### src/rtl/sram_arbiter_2p.sv
// Two-requester round-robin arbiter that sequences single commands into one SRAM controller
// and returns ack / read data to the winner, with a watchdog on the ready handshake.
module sram_arbiter_2p #(
  parameter int unsigned AW      = 18,
  parameter int unsigned DW      = 16,
  parameter int unsigned TIMEOUT = 64
) (
  input  logic          clk,
  input  logic          reset,
  input  logic          req0,
  input  logic          rw0,
  input  logic [AW-1:0] addr0,
  input  logic [DW-1:0] wdata0,
  input  logic          req1,
  input  logic          rw1,
  input  logic [AW-1:0] addr1,
  input  logic [DW-1:0] wdata1,
  output logic          ack0,
  output logic          ack1,
  output logic [DW-1:0] rdata,
  output logic          err,
  output logic          busy,
  output logic          mem,
  output logic          rw,
  output logic [AW-1:0] addr,
  output logic [DW-1:0] data_f2s,
  input  logic          ready,
  input  logic [DW-1:0] data_s2f_r
);

  localparam int unsigned CntW = (TIMEOUT > 2) ? $clog2(TIMEOUT) : 1;
  localparam logic [CntW-1:0] CntMax = CntW'(TIMEOUT - 1);

  typedef enum logic [2:0] {
    StIdle,
    StIssue,
    StWaitLo,
    StWaitHi,
    StDone
  } state_e;

  state_e          state_q;
  logic            last_q;
  logic            winner_q;
  logic [CntW-1:0] cnt_q;

  logic grant_any;
  logic grant_sel;

  // Under contention the port that was not served last wins.
  always_comb begin
    grant_any = req0 | req1;
    grant_sel = (req0 && req1) ? ~last_q : req1;
  end

  always_ff @(posedge clk) begin
    if (reset) begin
      state_q  <= StIdle;
      last_q   <= 1'b1;
      winner_q <= 1'b0;
      cnt_q    <= '0;
      mem      <= 1'b0;
      rw       <= 1'b1;
      addr     <= '0;
      data_f2s <= '0;
      ack0     <= 1'b0;
      ack1     <= 1'b0;
      rdata    <= '0;
      err      <= 1'b0;
      busy     <= 1'b0;
    end else begin
      mem  <= 1'b0;
      ack0 <= 1'b0;
      ack1 <= 1'b0;
      err  <= 1'b0;
      unique case (state_q)
        StIdle: begin
          if (ready && grant_any) begin
            winner_q <= grant_sel;
            rw       <= grant_sel ? rw1 : rw0;
            addr     <= grant_sel ? addr1 : addr0;
            data_f2s <= grant_sel ? wdata1 : wdata0;
            mem      <= 1'b1;
            busy     <= 1'b1;
            state_q  <= StIssue;
          end
        end
        StIssue: begin
          cnt_q   <= '0;
          state_q <= StWaitLo;
        end
        StWaitLo: begin
          if (!ready) begin
            cnt_q   <= '0;
            state_q <= StWaitHi;
          end else if (cnt_q == CntMax) begin
            ack0    <= ~winner_q;
            ack1    <= winner_q;
            err     <= 1'b1;
            state_q <= StDone;
          end else begin
            cnt_q <= cnt_q + CntW'(1);
          end
        end
        StWaitHi: begin
          if (ready) begin
            if (rw) begin
              rdata <= data_s2f_r;
            end
            ack0    <= ~winner_q;
            ack1    <= winner_q;
            state_q <= StDone;
          end else if (cnt_q == CntMax) begin
            ack0    <= ~winner_q;
            ack1    <= winner_q;
            err     <= 1'b1;
            state_q <= StDone;
          end else begin
            cnt_q <= cnt_q + CntW'(1);
          end
        end
        StDone: begin
          last_q  <= winner_q;
          busy    <= 1'b0;
          state_q <= StIdle;
        end
        default: begin
          busy    <= 1'b0;
          state_q <= StIdle;
        end
      endcase
    end
  end

endmodule

### config.mk
export PLATFORM = ihp-sg13g2
export DESIGN_NAME = sram_arbiter_2p
export DESIGN_NICKNAME = d
export VERILOG_FILES = /design/src/rtl/sram_arbiter_2p.sv
export SDC_FILE = /design/constraint.sdc
export NUM_CORES = 1
export LEC_CHECK = 0
export BUFFER_PORTS_ARGS = -buffer_cell sg13g2_buf_2
export CORE_MARGIN = 20
export CORE_UTILIZATION = 45
export CTS_CLUSTER_SIZE = 5
export DETAILED_ROUTE_END_ITERATION = 8
export PLACE_DENSITY = 0.74
export SYNTH_ARGS = -nofsm -noshare
export SYNTH_HDL_FRONTEND = slang
export SYNTH_SLANG_ARGS = --single-unit
### constraint.sdc
create_clock -name clk -period 2.4 [get_ports clk]
set_clock_uncertainty 0.15 [all_clocks]
set_input_delay 0.24 -clock clk [delete_from_list [all_inputs] [get_ports clk]]
set_output_delay 0.24 -clock clk [all_outputs]
set_load 0.05 [all_outputs]
# == After elaboration in Yosys (flattened, before gate mapping) ==
# Index checks and enable logic that the tools add are counted.
# Widths: inputs -> output; s select.
# totals
regBits,67
elab_cells,64
# classes
add_sub_neg,1
eq_ne,7
muxes,28
n_bitwise,5
reduce_logical,10
# op_table
op,n
$mux 18,1
$mux 6,3
$pmux 6 s3,1
$mux 16,1
$mux 1,13
$mux 3,4
$pmux 3 s4,1
$pmux 1 s2,4
$add 6x1->6 const B,1
$eq 3x2->1 const B,2
$eq 6x6->1 const B,1
$reduce_and 2->1,3
$ne 2x2->1 const B,2
$not 1->1,4
$eq 3x1->1 const B,1
$eq 3x3->1 const B,1
$logic_not 3->1,1
$reduce_and 3->1,1
$reduce_bool 3->1,1
$reduce_or 3->1,1
$logic_and 1x1->1,2
$reduce_or 2->1,1
$or 1x1->1,1

# == Logic depth before layout (Yosys ltp) ==
# Gate-level depths: netlist of run 1.
# logic_depth
depth_word,4
mapped_depth,7
ltp_nobuf,4

# == Worst setup path before layout of run 1 ==
# OpenSTA, ideal clock, no wires.
# synth_path
kind,input port to flip-flop
start,input port ready
end,register rdata[10]
setup_time_ns,0.126
arrival_ns,0.862
required_time_ns,2.124
setup_slack_ns,1.262
path_stages,7
n_path_buf,3
path_cell_list,buf_8 > nor2b_2 > and4_2 > buf_8 > buf_8 > nand2_1 > a21oi_1
# synth_between
elab_chain_len,1
# synth_lines
element,line,rtl
from (decl),27,"input logic ready,"
$reduce_and 3->1 (no line),n/a,
to (signal assigned),108,rdata <= data_s2f_r;
to (decl),20,"output logic [DW-1:0] rdata,"
# No other way between the ends.
# A chain may end at the register's enable or synchronous reset.

# == Worst setup path in the final report of run 1 ==
# layout_path
start,register state_q[2]
end,register addr[0]
# layout_between
elab_chain_len,2
# layout_lines
element,line,rtl
from (decl),42,state_e state_q;
from (signal assigned),58,state_q <= StIdle;
from (signal assigned),85,state_q <= StIssue;
from (signal assigned),90,state_q <= StWaitLo;
$logic_not 3->1,76,unique case (state_q)
$reduce_and 2->1 (no line),n/a,
to (signal assigned),81,addr <= grant_sel ? addr1 : addr0;
to (decl),25,"output logic [AW-1:0] addr,"
# No other way between the ends.

==> impl_metrics.py, run 1 <==
metrics = {
    "routing": {
        "first_pass_iters": 4,
        "num_vias": 3776,
        "route.metal4.wl_um": 904,
        "drtIter0Drc": 241,
        "wl_metal2_um": 9268,
        "wl_per_cell_um": 24.61,
        "dr_wl_metal3_um": 7077,
        "drc": 0,
        "vias_per_cell": 5.387,
        "drt-total-wl_um": 17250,
        "ant_nets": 0,
    },
    "pwr": {
        "cellLeakagePower_nw": 309.6,
        "ir_drop_mv": 5.749,
        "finalPower_mw": 2.980,
        "power.internal_mw": 2.347,
        "seqPwrFrac_pct": 54.5,
        "power_switching_mw": 0.6324,
        "clockPowerShare_pct": 28.4,
        "powerDensity_nw_per_um2": 306.1,
        "switching_share_pct": 21.22,
        "p_comb_share_pct": 17.1,
    },
    "setup_path": {
        "crit_top_cell": "buf_1",
        "slowest_delay_ns": 0.39,
        "arrival_ns": 1.95,
        "reg2regPathDepth": 8,
        "crit_path_end_kind": "register",
        "cp_slowest_cell": "dlygate4sd3_1",
        "crit_path_end": "addr[0]",
        "critical_path.startpoint": "state_q[2]",
        "r2r_start": "state_q[2]",
        "timing.reg2reg.setup_slack_ns": 0.52,
        "crit_type": "reg2reg",
        "cp_max_fo": 8,
        "start_kind": "register",
        "cp.required_ns": 2.46,
        "cp_cell_sequence": "nor2b_2 > nand3b_1 > buf_4 > buf_1 > buf_1 > a21oi_1 > a221oi_1 > dlygate4sd3_1",
        "worstReg2RegEnd": "addr[0]",
    },
    "clock_tree": {
        "cts.sinks": 67,
        "cts_tree": "done",
        "cts_buffer_depth": 2,
        "cts_resized": 0,
        "post-cts-setup-buffers": 0,
        "insertion_delay_ns": 0.33,
        "htreeDepth": 4,
        "clkTransAtPathRegs_ns": 0.03,
        "cts_made_buffers": 17,
        "root_buffer": "buf_4",
    },
    "floorplan": {
        "die_area_um2": 25190,
        "nWellTaps": 0,
        "initial_core_util_pct": 47.18,
        "die_h_um": 158.7,
        "num_rows": 30,
        "ioPinCount": 147,
        "core_area_um2": 13440,
        "die_x_um": 158.7,
    },
    "timing": {
        "post-route-period-util_pct": 78.45,
        "finalSetupTns_ns": 0,
        "relSlewSlack_pct": 85.59,
        "worst_slew_pin_slew_ns": 0.3614,
        "finalSetupViolCount": 0,
        "whs_ns": 0.02229,
        "slew_violations": 0,
        "drv_fanout": 1,
        "rsz0062_at_grt": "no",
        "hold_viol_final": 0,
        "fmax_mhz": 531.1,
        "period_needed_ns": 1.883,
    },
    "status": {
        "violations": "fanout limit",
        "status": "finished, violations left",
    },
    "global_route": {
        "grt_pass1_wl_um": 26910,
        "grt_max_degree": 17,
        "grt_usage_pct": 9.392,
        "grt_pass1_vias": 3913,
        "overflow": 0,
        "antenna_found_initial": 0,
    },
    "placed_design": {
        "portBuffers": 146,
        "place_hpwl_um": 12320,
        "gp_congestion": 0.5891,
    },
    "synth": {
        "synth_seq_cells": 67,
        "synthCells": 367,
        "synth_sequential_area_ratio_pct": 51.75,
        "synth.distinct_cells": 38,
        "ys_warn_count": 1,
        "synth.cell_area_um2": 6343,
        "synth_area_per_cell_um2": 17.28,
    },
    "final_layout": {
        "n_antenna_cell": 0,
        "fin_nets": 781,
        "fill_cells": 613,
        "drive_above_1_share_pct": 25.11,
        "area_growth_pct": 53.46,
    },
    "run": {
        "maxCapViolations": 0,
    },
    "hold_path": {
        "hold_path_class": "in2reg",
    },
}
[worst min-delay path by stage]
stage,from,cells after the start,to
global placement,winner_q,1,ack0
CTS,wdata0[10],3,data_f2s[10]
detailed placement,winner_q,1,ack0
global route,wdata0[10],3,data_f2s[10]
floorplan,winner_q,1,ack0
finish,wdata0[10],3,data_f2s[10]
[sequential cells by signal (all words and copies together) (netlist names), 3 cells and up]
| signal | count |
|---|---|
| state_q | 3 |
| data_f2s | 16 |
| addr | 18 |
| cnt_q | 6 |
| rdata | 16 |
[cell families after synthesis]
group,synth area share (%)
other,0.1144
AOI/OAI and AO/OA,17.93
xor gates and xnor gates,0.2288
buffers and inverters,11.58
and+or+nand+nor,17.82
DFF,51.75
muxes,0.5721
[critical path, delay by kind of cell (launching register included)]
kind / cells / cell delay (ns)
and+or+nand+nor: 2 / 0.33
buffers and inverters: 4 / 0.86
DFF: 1 / 0.25
AOI/OAI and AO/OA: 2 / 0.18
[synthesized netlist by cell type, drive strengths merged]
| cell type | count | area, um2 |
|---|---|---|
| buf | 31 | 504.4 |
| dfrbpq | 67 | 3282 |
| dlygate4sd1 | 1 | 14.52 |
| a221oi | 33 | 479.0 |
| nand4 | 6 | 65.32 |
| and2 | 2 | 18.14 |
| dlygate4sd2 | 1 | 14.52 |
| inv | 37 | 201.4 |
| nand2b | 4 | 36.29 |
| mux2 | 2 | 36.29 |
| and4 | 2 | 30.84 |
| nand3 | 34 | 308.4 |
| xnor2 | 1 | 14.52 |
| nor2 | 11 | 87.09 |
| tiehi | 1 | 7.258 |
| nand3b | 1 | 12.70 |
| or3 | 1 | 14.52 |
| nor4 | 5 | 76.20 |
| nor3 | 5 | 67.13 |
| and3 | 3 | 38.10 |
| or2 | 5 | 47.17 |
| o21ai | 7 | 63.50 |
| nor2b | 5 | 48.99 |
| nand2 | 38 | 279.4 |
| a21o | 2 | 25.40 |
| a21oi | 58 | 526.2 |
| a22oi | 4 | 43.39 |
[per-layer routing]
metal | track usage (%) | share of wire, %
Metal5 | 0 | 0.012
Metal4 | 0.1786 | 5.2
Metal3 | 13.56 | 41
Metal2 | 25.28 | 54
[power by group through the flow]
| stage | Clock (mW) | Sequential [mW] | Combinational (mW) |
|---|---|---|---|
| finish | 0.848 | 1.62 | 0.508 |
| global placement | 0 | 1.64 | 0.382 |
| CTS | 0.860 | 1.62 | 0.498 |
| floorplan | 0 | 1.74 | 0.179 |
| global route | 0.905 | 1.63 | 0.546 |
| detailed placement | 0 | 1.64 | 0.388 |
[metrics by stage]
stage / setup slack, ns / util, % / instances / instance area, um2
final: 0.5172 / 72.40 / 701 / 9734
after global routing: 0.3771 / 72.40 / 701 / 9734
after CTS: 0.5081 / 72.40 / 701 / 9734
after detailed placement: 0.8083 / 59.00 / 589 / 7933
after global placement: 0.8774 / 59.00 / 589 / 7933
after floorplan: 1.262 / - / 433 / 6822
[repair_timing]
| item | CTS | global route |
|---|---|---|
| endpoints found under the hold margin | 50 | 0 |
| hold buffers | 82 | 0 |
| setup endpoints to repair | 0 | 0 |
[layout make-up]
class / count / area, um2 / area share [%]
clock inverter: 13 / 70.76 / 0.7269
multi-input combinational: 229 / 2319 / 23.82
sequential: 67 / 3282 / 33.72
clock buffer: 17 / 391.9 / 4.026
tie: 67 / 486.3 / 4.995
timing repair buffer: 271 / 2983 / 30.64
inverter: 37 / 201.4 / 2.069
[placed cells by master, fill, tap and decap left out, types with 9 or more instances in the layout]
master,synthesis,routed
a21oi_1,58,58
a221oi_1,33,33
buf_1,12,42
buf_2,2,146
buf_8,10,16
dfrbpq_1,67,67
dlygate4sd3_1,0,82
inv_1,37,50
nand2_1,37,37
nand3_1,34,34
nor2_1,9,9
tiehi,1,67
(Power assumes the default switching activity.)
==> inputs of run 2 (changes only) <==
--- a/config.mk
+++ b/config.mk
@@ -10,7 +10,7 @@
 export CORE_UTILIZATION = 45
 export CTS_CLUSTER_SIZE = 5
 export DETAILED_ROUTE_END_ITERATION = 8
-export PLACE_DENSITY = 0.74
+export PLACE_DENSITY = 0.77
 export SYNTH_ARGS = -nofsm -noshare
 export SYNTH_HDL_FRONTEND = slang
 export SYNTH_SLANG_ARGS = --single-unit
==> constraint.sdc (replaced) <==
create_clock -name clk -period 1.7 [get_ports clk]
set_clock_uncertainty 0.15 [all_clocks]
set_input_delay 0.17 -clock clk [delete_from_list [all_inputs] [get_ports clk]]
set_output_delay 0.17 -clock clk [all_outputs]
set_load 0.05 [all_outputs]
==> run 2 against run 1 <==
Against the previous run:
- the run still ends with fanout limit unresolved
- final area grew 1.7%
- clock power grew 40%
- count of clock-buffer cells in the layout is the same
- sequential share of layout area shrank 0.55 points
- routed wire length grew 8.5%
- global-route usage grew 0.61 points
- maximum frequency grew 13%
- total power grew 42%
==> impl_metrics.py, run 2 (synthesis results as in run 1) <==
metrics = {
    "timing": {
        "relSlewSlack_pct": 84.61,
        "fin_ws_ns": 0.03047,
        "finalSetupTns_ns": 0,
        "fmax_mhz": 599.0,
        "worst_slew_pin_slew_ns": 0.3859,
        "slew_violations": 0,
        "drv_fanout": 1,
        "period_needed_ns": 1.670,
        "hold_viol_final": 0,
        "post-route-period-util_pct": 98.21,
        "finalSetupViolCount": 0,
    },
    "placed_design": {
        "place_hpwl_um": 13140,
        "dp_slack_ns": 0.3575,
        "place_inst": 591,
        "gp_congestion": 0.6003,
        "placed_cell_area_um2": 7951,
        "portBuffers": 146,
    },
    "final_layout": {
        "area_growth_pct": 56.09,
        "reg.largest.list": "addr x18, data_f2s x16, rdata x16",
        "largest_reg_flops": 18,
        "final_common_cell": "buf_2",
        "drive_above_1_share_pct": 25.98,
        "post-route-cell-area_um2": 9901,
        "fill_cells": 595,
        "n_antenna_cell": 0,
        "final_cells": 712,
        "final_util_pct": 73.64,
        "top_register": "addr",
        "fin_nets": 792,
        "final_cell_mix": "buf_2, dlygate4sd3_1, tiehi, dfrbpq_1, a21oi_1",
    },
    "setup_path": {
        "cp_cell_sequence": "nor2_2 > nand3b_1 > buf_4 > buf_2 > buf_1 > a21oi_1 > a221oi_1 > dlygate4sd3_1",
        "cp_slowest_cell": "dlygate4sd3_1",
        "crit_path_end_kind": "register",
        "cp_max_fo": 8,
        "worstReg2RegEnd": "addr[1]",
        "timing.reg2reg.setup_slack_ns": 0.03,
        "slowest_delay_ns": 0.40,
        "reg2regPathDepth": 8,
        "start_kind": "register",
        "crit_type": "reg2reg",
        "cp_num_buf_inv": 4,
        "cp.required_ns": 1.76,
        "arrival_ns": 1.73,
        "r2r_start": "state_q[1]",
        "cpLargestDelayFamily": "buffers and inverters",
    },
    "routing": {
        "drt-total-wl_um": 18730,
        "first_pass_iters": 4,
        "wl_metal2_um": 10560,
        "vias_per_cell": 5.544,
        "wl_per_cell_um": 26.30,
        "drtIter0Drc": 231,
        "num_vias": 3947,
        "dr_wl_metal3_um": 7243,
        "ant_nets": 0,
        "route.metal4.wl_um": 927,
        "drc": 0,
    },
    "global_route": {
        "grt_pass1_vias": 3968,
        "antenna_found_initial": 0,
        "grt_pass1_wl_um": 28250,
        "grt_usage_pct": 10.00,
        "overflow": 0,
        "grt_max_degree": 17,
    },
    "clock_tree": {
        "cts_buffer_depth": 2,
        "clkTransAtPathRegs_ns": 0.03,
        "htreeDepth": 4,
        "root_buffer": "buf_4",
        "insertion_delay_ns": 0.33,
        "cts_made_buffers": 17,
        "cts_tree": "done",
        "cts.sinks": 67,
    },
    "floorplan": {
        "initial_core_util_pct": 47.18,
        "die_h_um": 158.7,
        "num_rows": 30,
        "ioPinCount": 147,
        "die_area_um2": 25190,
        "core_area_um2": 13440,
        "die_x_um": 158.7,
        "nWellTaps": 0,
    },
    "hold_path": {
        "hold_end": "addr[16]",
        "hold_path_class": "in2reg",
        "hold_path_startpoint": "addr1[16]",
        "hold_depth": 4,
    },
    "status": {
        "violations": "fanout limit",
        "status": "finished, violations left",
    },
    "run": {
        "maxCapViolations": 0,
    },
    "pwr": {
        "cellLeakagePower_nw": 302.0,
        "powerDensity_nw_per_um2": 426.8,
        "ir_drop_mv": 5.177,
    },
}
==> run 2: worst max-delay path by stage <==
stage / slack [ns] / endpoint / from / cells past startpoint
after global placement: 0.41 / data_f2s[0] / ready / 7
after detailed placement: 0.36 / data_f2s[12] / ready / 6
after global routing: -0.03 / addr[1] / state_q[1] / 7
after floorplan: 0.60 / data_f2s[0] / state_q[0] / 6
final: 0.03 / addr[1] / state_q[1] / 8
after CTS: 0.003 / data_f2s[8] / state_q[2] / 7
==> run 2: worst min-delay path, stage by stage <==
cell	delay, ns
buf_2	0.06
and3_1	0.09
nor3_2	0.10
nor3_2	0.05
==> run 2: per-layer routing <==
| layer | up-vias | share of wire [%] | global-route usage (%) |
|---|---|---|---|
| Metal5 | - | 0 | 0 |
| Metal4 | 0 | 4.9 | 0.3930 |
| Metal3 | 176 | 39 | 13.33 |
| Metal2 | 1800 | 56 | 28.17 |
| Metal1 | 1971 | - | - |
==> run 2: layout make-up <==
class / instances / area, um2 / share of cell area, %
Sequential cell: 67 / 3284 / 33.17
Timing Repair Buffer: 282 / 3144 / 31.76
Multi-Input combinational cell: 229 / 2322 / 23.46
Tie cell: 67 / 486.3 / 4.911
Clock buffer: 17 / 391.9 / 3.958
Inverter: 37 / 201.4 / 2.034
Clock inverter: 13 / 70.76 / 0.7147
==> run 2: per-stage QoR <==
stage / power, mW / hold slack (ns)
6_report: 4.226 / 0.01326
5_1_grt: 4.372 / 0.01237
4_1_cts: 4.215 / 0.0009504
3_5_place_dp: 2.869 / 0.1388
3_3_place_gp: 2.852 / 0.1345
2_1_floorplan: 2.706 / 0.09908
==> run 2: repair_timing <==
action	CTS	global route
resized for setup	0	6
hold buffers	89	0
endpoints found under the hold margin	52	0
setup buffers	0	2
setup endpoints to repair	0	23
==> run 2: power breakdown <==
part           switching [mW]  internal, mW
Sequential             0.0388          2.25
Combinational           0.406         0.333
Clock                   0.462         0.731
Total                   0.907          3.32
==> inputs of run 3 (changes only) <==
--- a/config.mk
+++ b/config.mk
@@ -6,11 +6,13 @@
 export NUM_CORES = 1
 export LEC_CHECK = 0
 export BUFFER_PORTS_ARGS = -buffer_cell sg13g2_buf_2
+export CELL_PAD_IN_SITES_DETAIL_PLACEMENT = 0
+export CELL_PAD_IN_SITES_GLOBAL_PLACEMENT = 2
 export CORE_MARGIN = 20
-export CORE_UTILIZATION = 45
+export CORE_UTILIZATION = 29
 export CTS_CLUSTER_SIZE = 5
 export DETAILED_ROUTE_END_ITERATION = 8
-export PLACE_DENSITY = 0.77
+export PLACE_DENSITY_LB_ADDON = 0.1
 export SYNTH_ARGS = -nofsm -noshare
 export SYNTH_HDL_FRONTEND = slang
 export SYNTH_SLANG_ARGS = --single-unit
==> run 3 against run 2 <==
Against the previous run:
- the flow still finishes with violations (fanout limit)
- setup slack improved by 0.072 ns
- register-to-register slack improved by 0.08 ns
- sequential power is essentially flat
- critical path depth shrank 1
- final area up 3.0%
- routed wire length is 6.6% lower
- core utilization decreased by 25 points
- maximum frequency is 4.5% higher
- count of clock-buffer cells in the layout is the same
- global-route usage fell by 3.2 points
- first-iteration DRC count down 36%
- critical path type is now in2reg
- critical endpoint unchanged
- largest power group unchanged
- highest routed layer unchanged
==> impl_metrics.py, run 3 (synthesis results as in run 1) <==
metrics = {
    "routing": {
        "drtIter0Drc": 147,
        "drc": 0,
        "wl_per_cell_um": 24.61,
        "num_vias": 3608,
        "vias_per_cell": 5.075,
        "drt-total-wl_um": 17500,
        "ant_nets": 0,
        "first_pass_iters": 4,
    },
    "setup_path": {
        "cp_num_buf_inv": 6,
        "start_kind": "input pin",
        "arrival_ns": 1.62,
        "crit_path_end_kind": "register",
        "crit_type": "in2reg",
        "cp_num_cells": 7,
        "slowest_delay_ns": 0.39,
        "timing.reg2reg.setup_slack_ns": 0.11,
        "cp_slowest_cell": "dlygate4sd3_1",
        "cp.required_ns": 1.72,
        "cp_max_fo": 8,
        "crit_top_cell": "buf_1",
        "r2r_start": "state_q[0]",
        "cp_cell_sequence": "dlygate4sd3_1 > buf_2 > buf_1 > buf_1 > buf_1 > a221oi_1 > dlygate4sd3_1",
        "cpLargestDelayFamily": "buffers and inverters",
        "reg2regPathDepth": 7,
        "worstReg2RegEnd": "data_f2s[3]",
    },
    "timing": {
        "period_needed_ns": 1.598,
        "fin_ws_ns": 0.1023,
        "relSlewSlack_pct": 87.23,
        "post-route-period-util_pct": 93.98,
        "fmax_mhz": 625.9,
        "finalSetupViolCount": 0,
        "rsz0062_at_grt": "no",
        "finalSetupTns_ns": 0,
        "drv_fanout": 1,
        "slew_violations": 0,
        "whs_ns": 0.03208,
        "worst_slew_pin_slew_ns": 0.3203,
        "hold_viol_final": 0,
    },
    "floorplan": {
        "die_area_um2": 35300,
        "initial_core_util_pct": 29.97,
        "num_rows": 38,
        "nWellTaps": 0,
        "die_h_um": 187.9,
        "die_x_um": 187.9,
        "core_area_um2": 21170,
        "ioPinCount": 147,
    },
    "clock_tree": {
        "cts_tree": "done",
        "root_buffer": "buf_8",
        "clkTransAtPathRegs_ns": 0.03,
        "cts_made_buffers": 17,
        "insertion_delay_ns": 0.29,
        "htreeDepth": 4,
        "cts_buffer_depth": 2,
        "cts.sinks": 67,
    },
    "final_layout": {
        "top_register": "addr",
        "n_antenna_cell": 0,
        "fin_nets": 791,
        "largest_reg_flops": 18,
        "final_cell_mix": "buf_2, dlygate4sd3_1, tiehi, dfrbpq_1, a21oi_1",
        "final_common_cell": "buf_2",
        "area_growth_pct": 60.73,
        "drive_above_1_share_pct": 25.46,
        "final_cells": 711,
        "reg.largest.list": "addr x18, data_f2s x16, rdata x16",
    },
    "hold_path": {
        "hold_depth": 3,
        "hold_end": "rw",
        "hold_path_startpoint": "rw1",
        "hold_path_class": "in2reg",
    },
    "placed_design": {
        "place_hpwl_um": 13800,
        "dp_slack_ns": 0.2311,
        "gp_congestion": 0.5667,
        "portBuffers": 146,
        "place_inst": 594,
    },
    "pwr": {
        "ir_drop_mv": 6.705,
        "cellLeakagePower_nw": 757.3,
        "finalPower_mw": 5.016,
        "powerDensity_nw_per_um2": 492.0,
    },
    "status": {
        "status": "finished, violations left",
        "violations": "fanout limit",
    },
    "global_route": {
        "grt_pass1_wl_um": 26990,
        "grt_max_degree": 17,
        "grt_usage_pct": 6.762,
        "antenna_found_initial": 0,
        "overflow": 0,
        "grt_pass1_vias": 3903,
    },
    "run": {
        "maxCapViolations": 0,
    },
}
run 3: cell type report:
cell class / instances / area (um2)
flip-flops and latches: 67 / 3284
tie cells: 67 / 486.3
multi-input cells: 229 / 2322
inverters: 37 / 201.4
repair buffers: 281 / 3081
fillers: 1276 / 10970
clock inverters: 13 / 70.76
clock buffers: 17 / 749.3
run 3: where the power goes:
part | switching, mW | internal, mW
Sequential | 0.0390 | 2.26
Clock | 0.591 | 1.43
Combinational | 0.384 | 0.315
run 3: what timing repair did:
action	in CTS	in global routing
endpoints found under the setup margin	0	12
hold buffers	83	0
setup buffers	0	4
gates resized for setup	0	6
hold endpoints to repair	52	0
run 3: worst max path at each step:
stage | startpoint | endpoint | slack (ns)
finish | reset | addr[1] | 0.10
global route | state_q[2] | data_f2s[3] | 0.007
CTS | state_q[2] | data_f2s[14] | 0.007
detailed placement | req0 | data_f2s[7] | 0.23
global placement | req0 | data_f2s[7] | 0.26
floorplan | state_q[0] | data_f2s[0] | 0.60
run 3: worst reg2reg max path: stages, from the launching register on:
cell and delay [ns]:
dfrbpq_1 0.20, nor2_2 0.10, nand3b_1 0.18, buf_4 0.14, buf_1 0.11, a21oi_1 0.10
a221oi_1 0.09, dlygate4sd3_1 0.40
run 3: layer usage:
metal / wire length [um] / vias to the layer above / GRT usage [%]
Metal1: - / 1968 / -
Metal2: 9851 / 1594 / 17.90
Metal3: 7457 / 46 / 10.06
Metal4: 190 / 0 / 0
Metal5: 0 / - / 0
run 3: through the flow:
| stage | cell area (um2) | utilization [%] |
|---|---|---|
| 5_1_grt | 10200 | 48.17 |
| 6_report | 10200 | 48.17 |
| 3_3_place_gp | 7971 | 37.66 |
| 2_1_floorplan | 6822 | - |
| 4_1_cts | 10150 | 47.93 |
| 3_5_place_dp | 7971 | 37.66 |
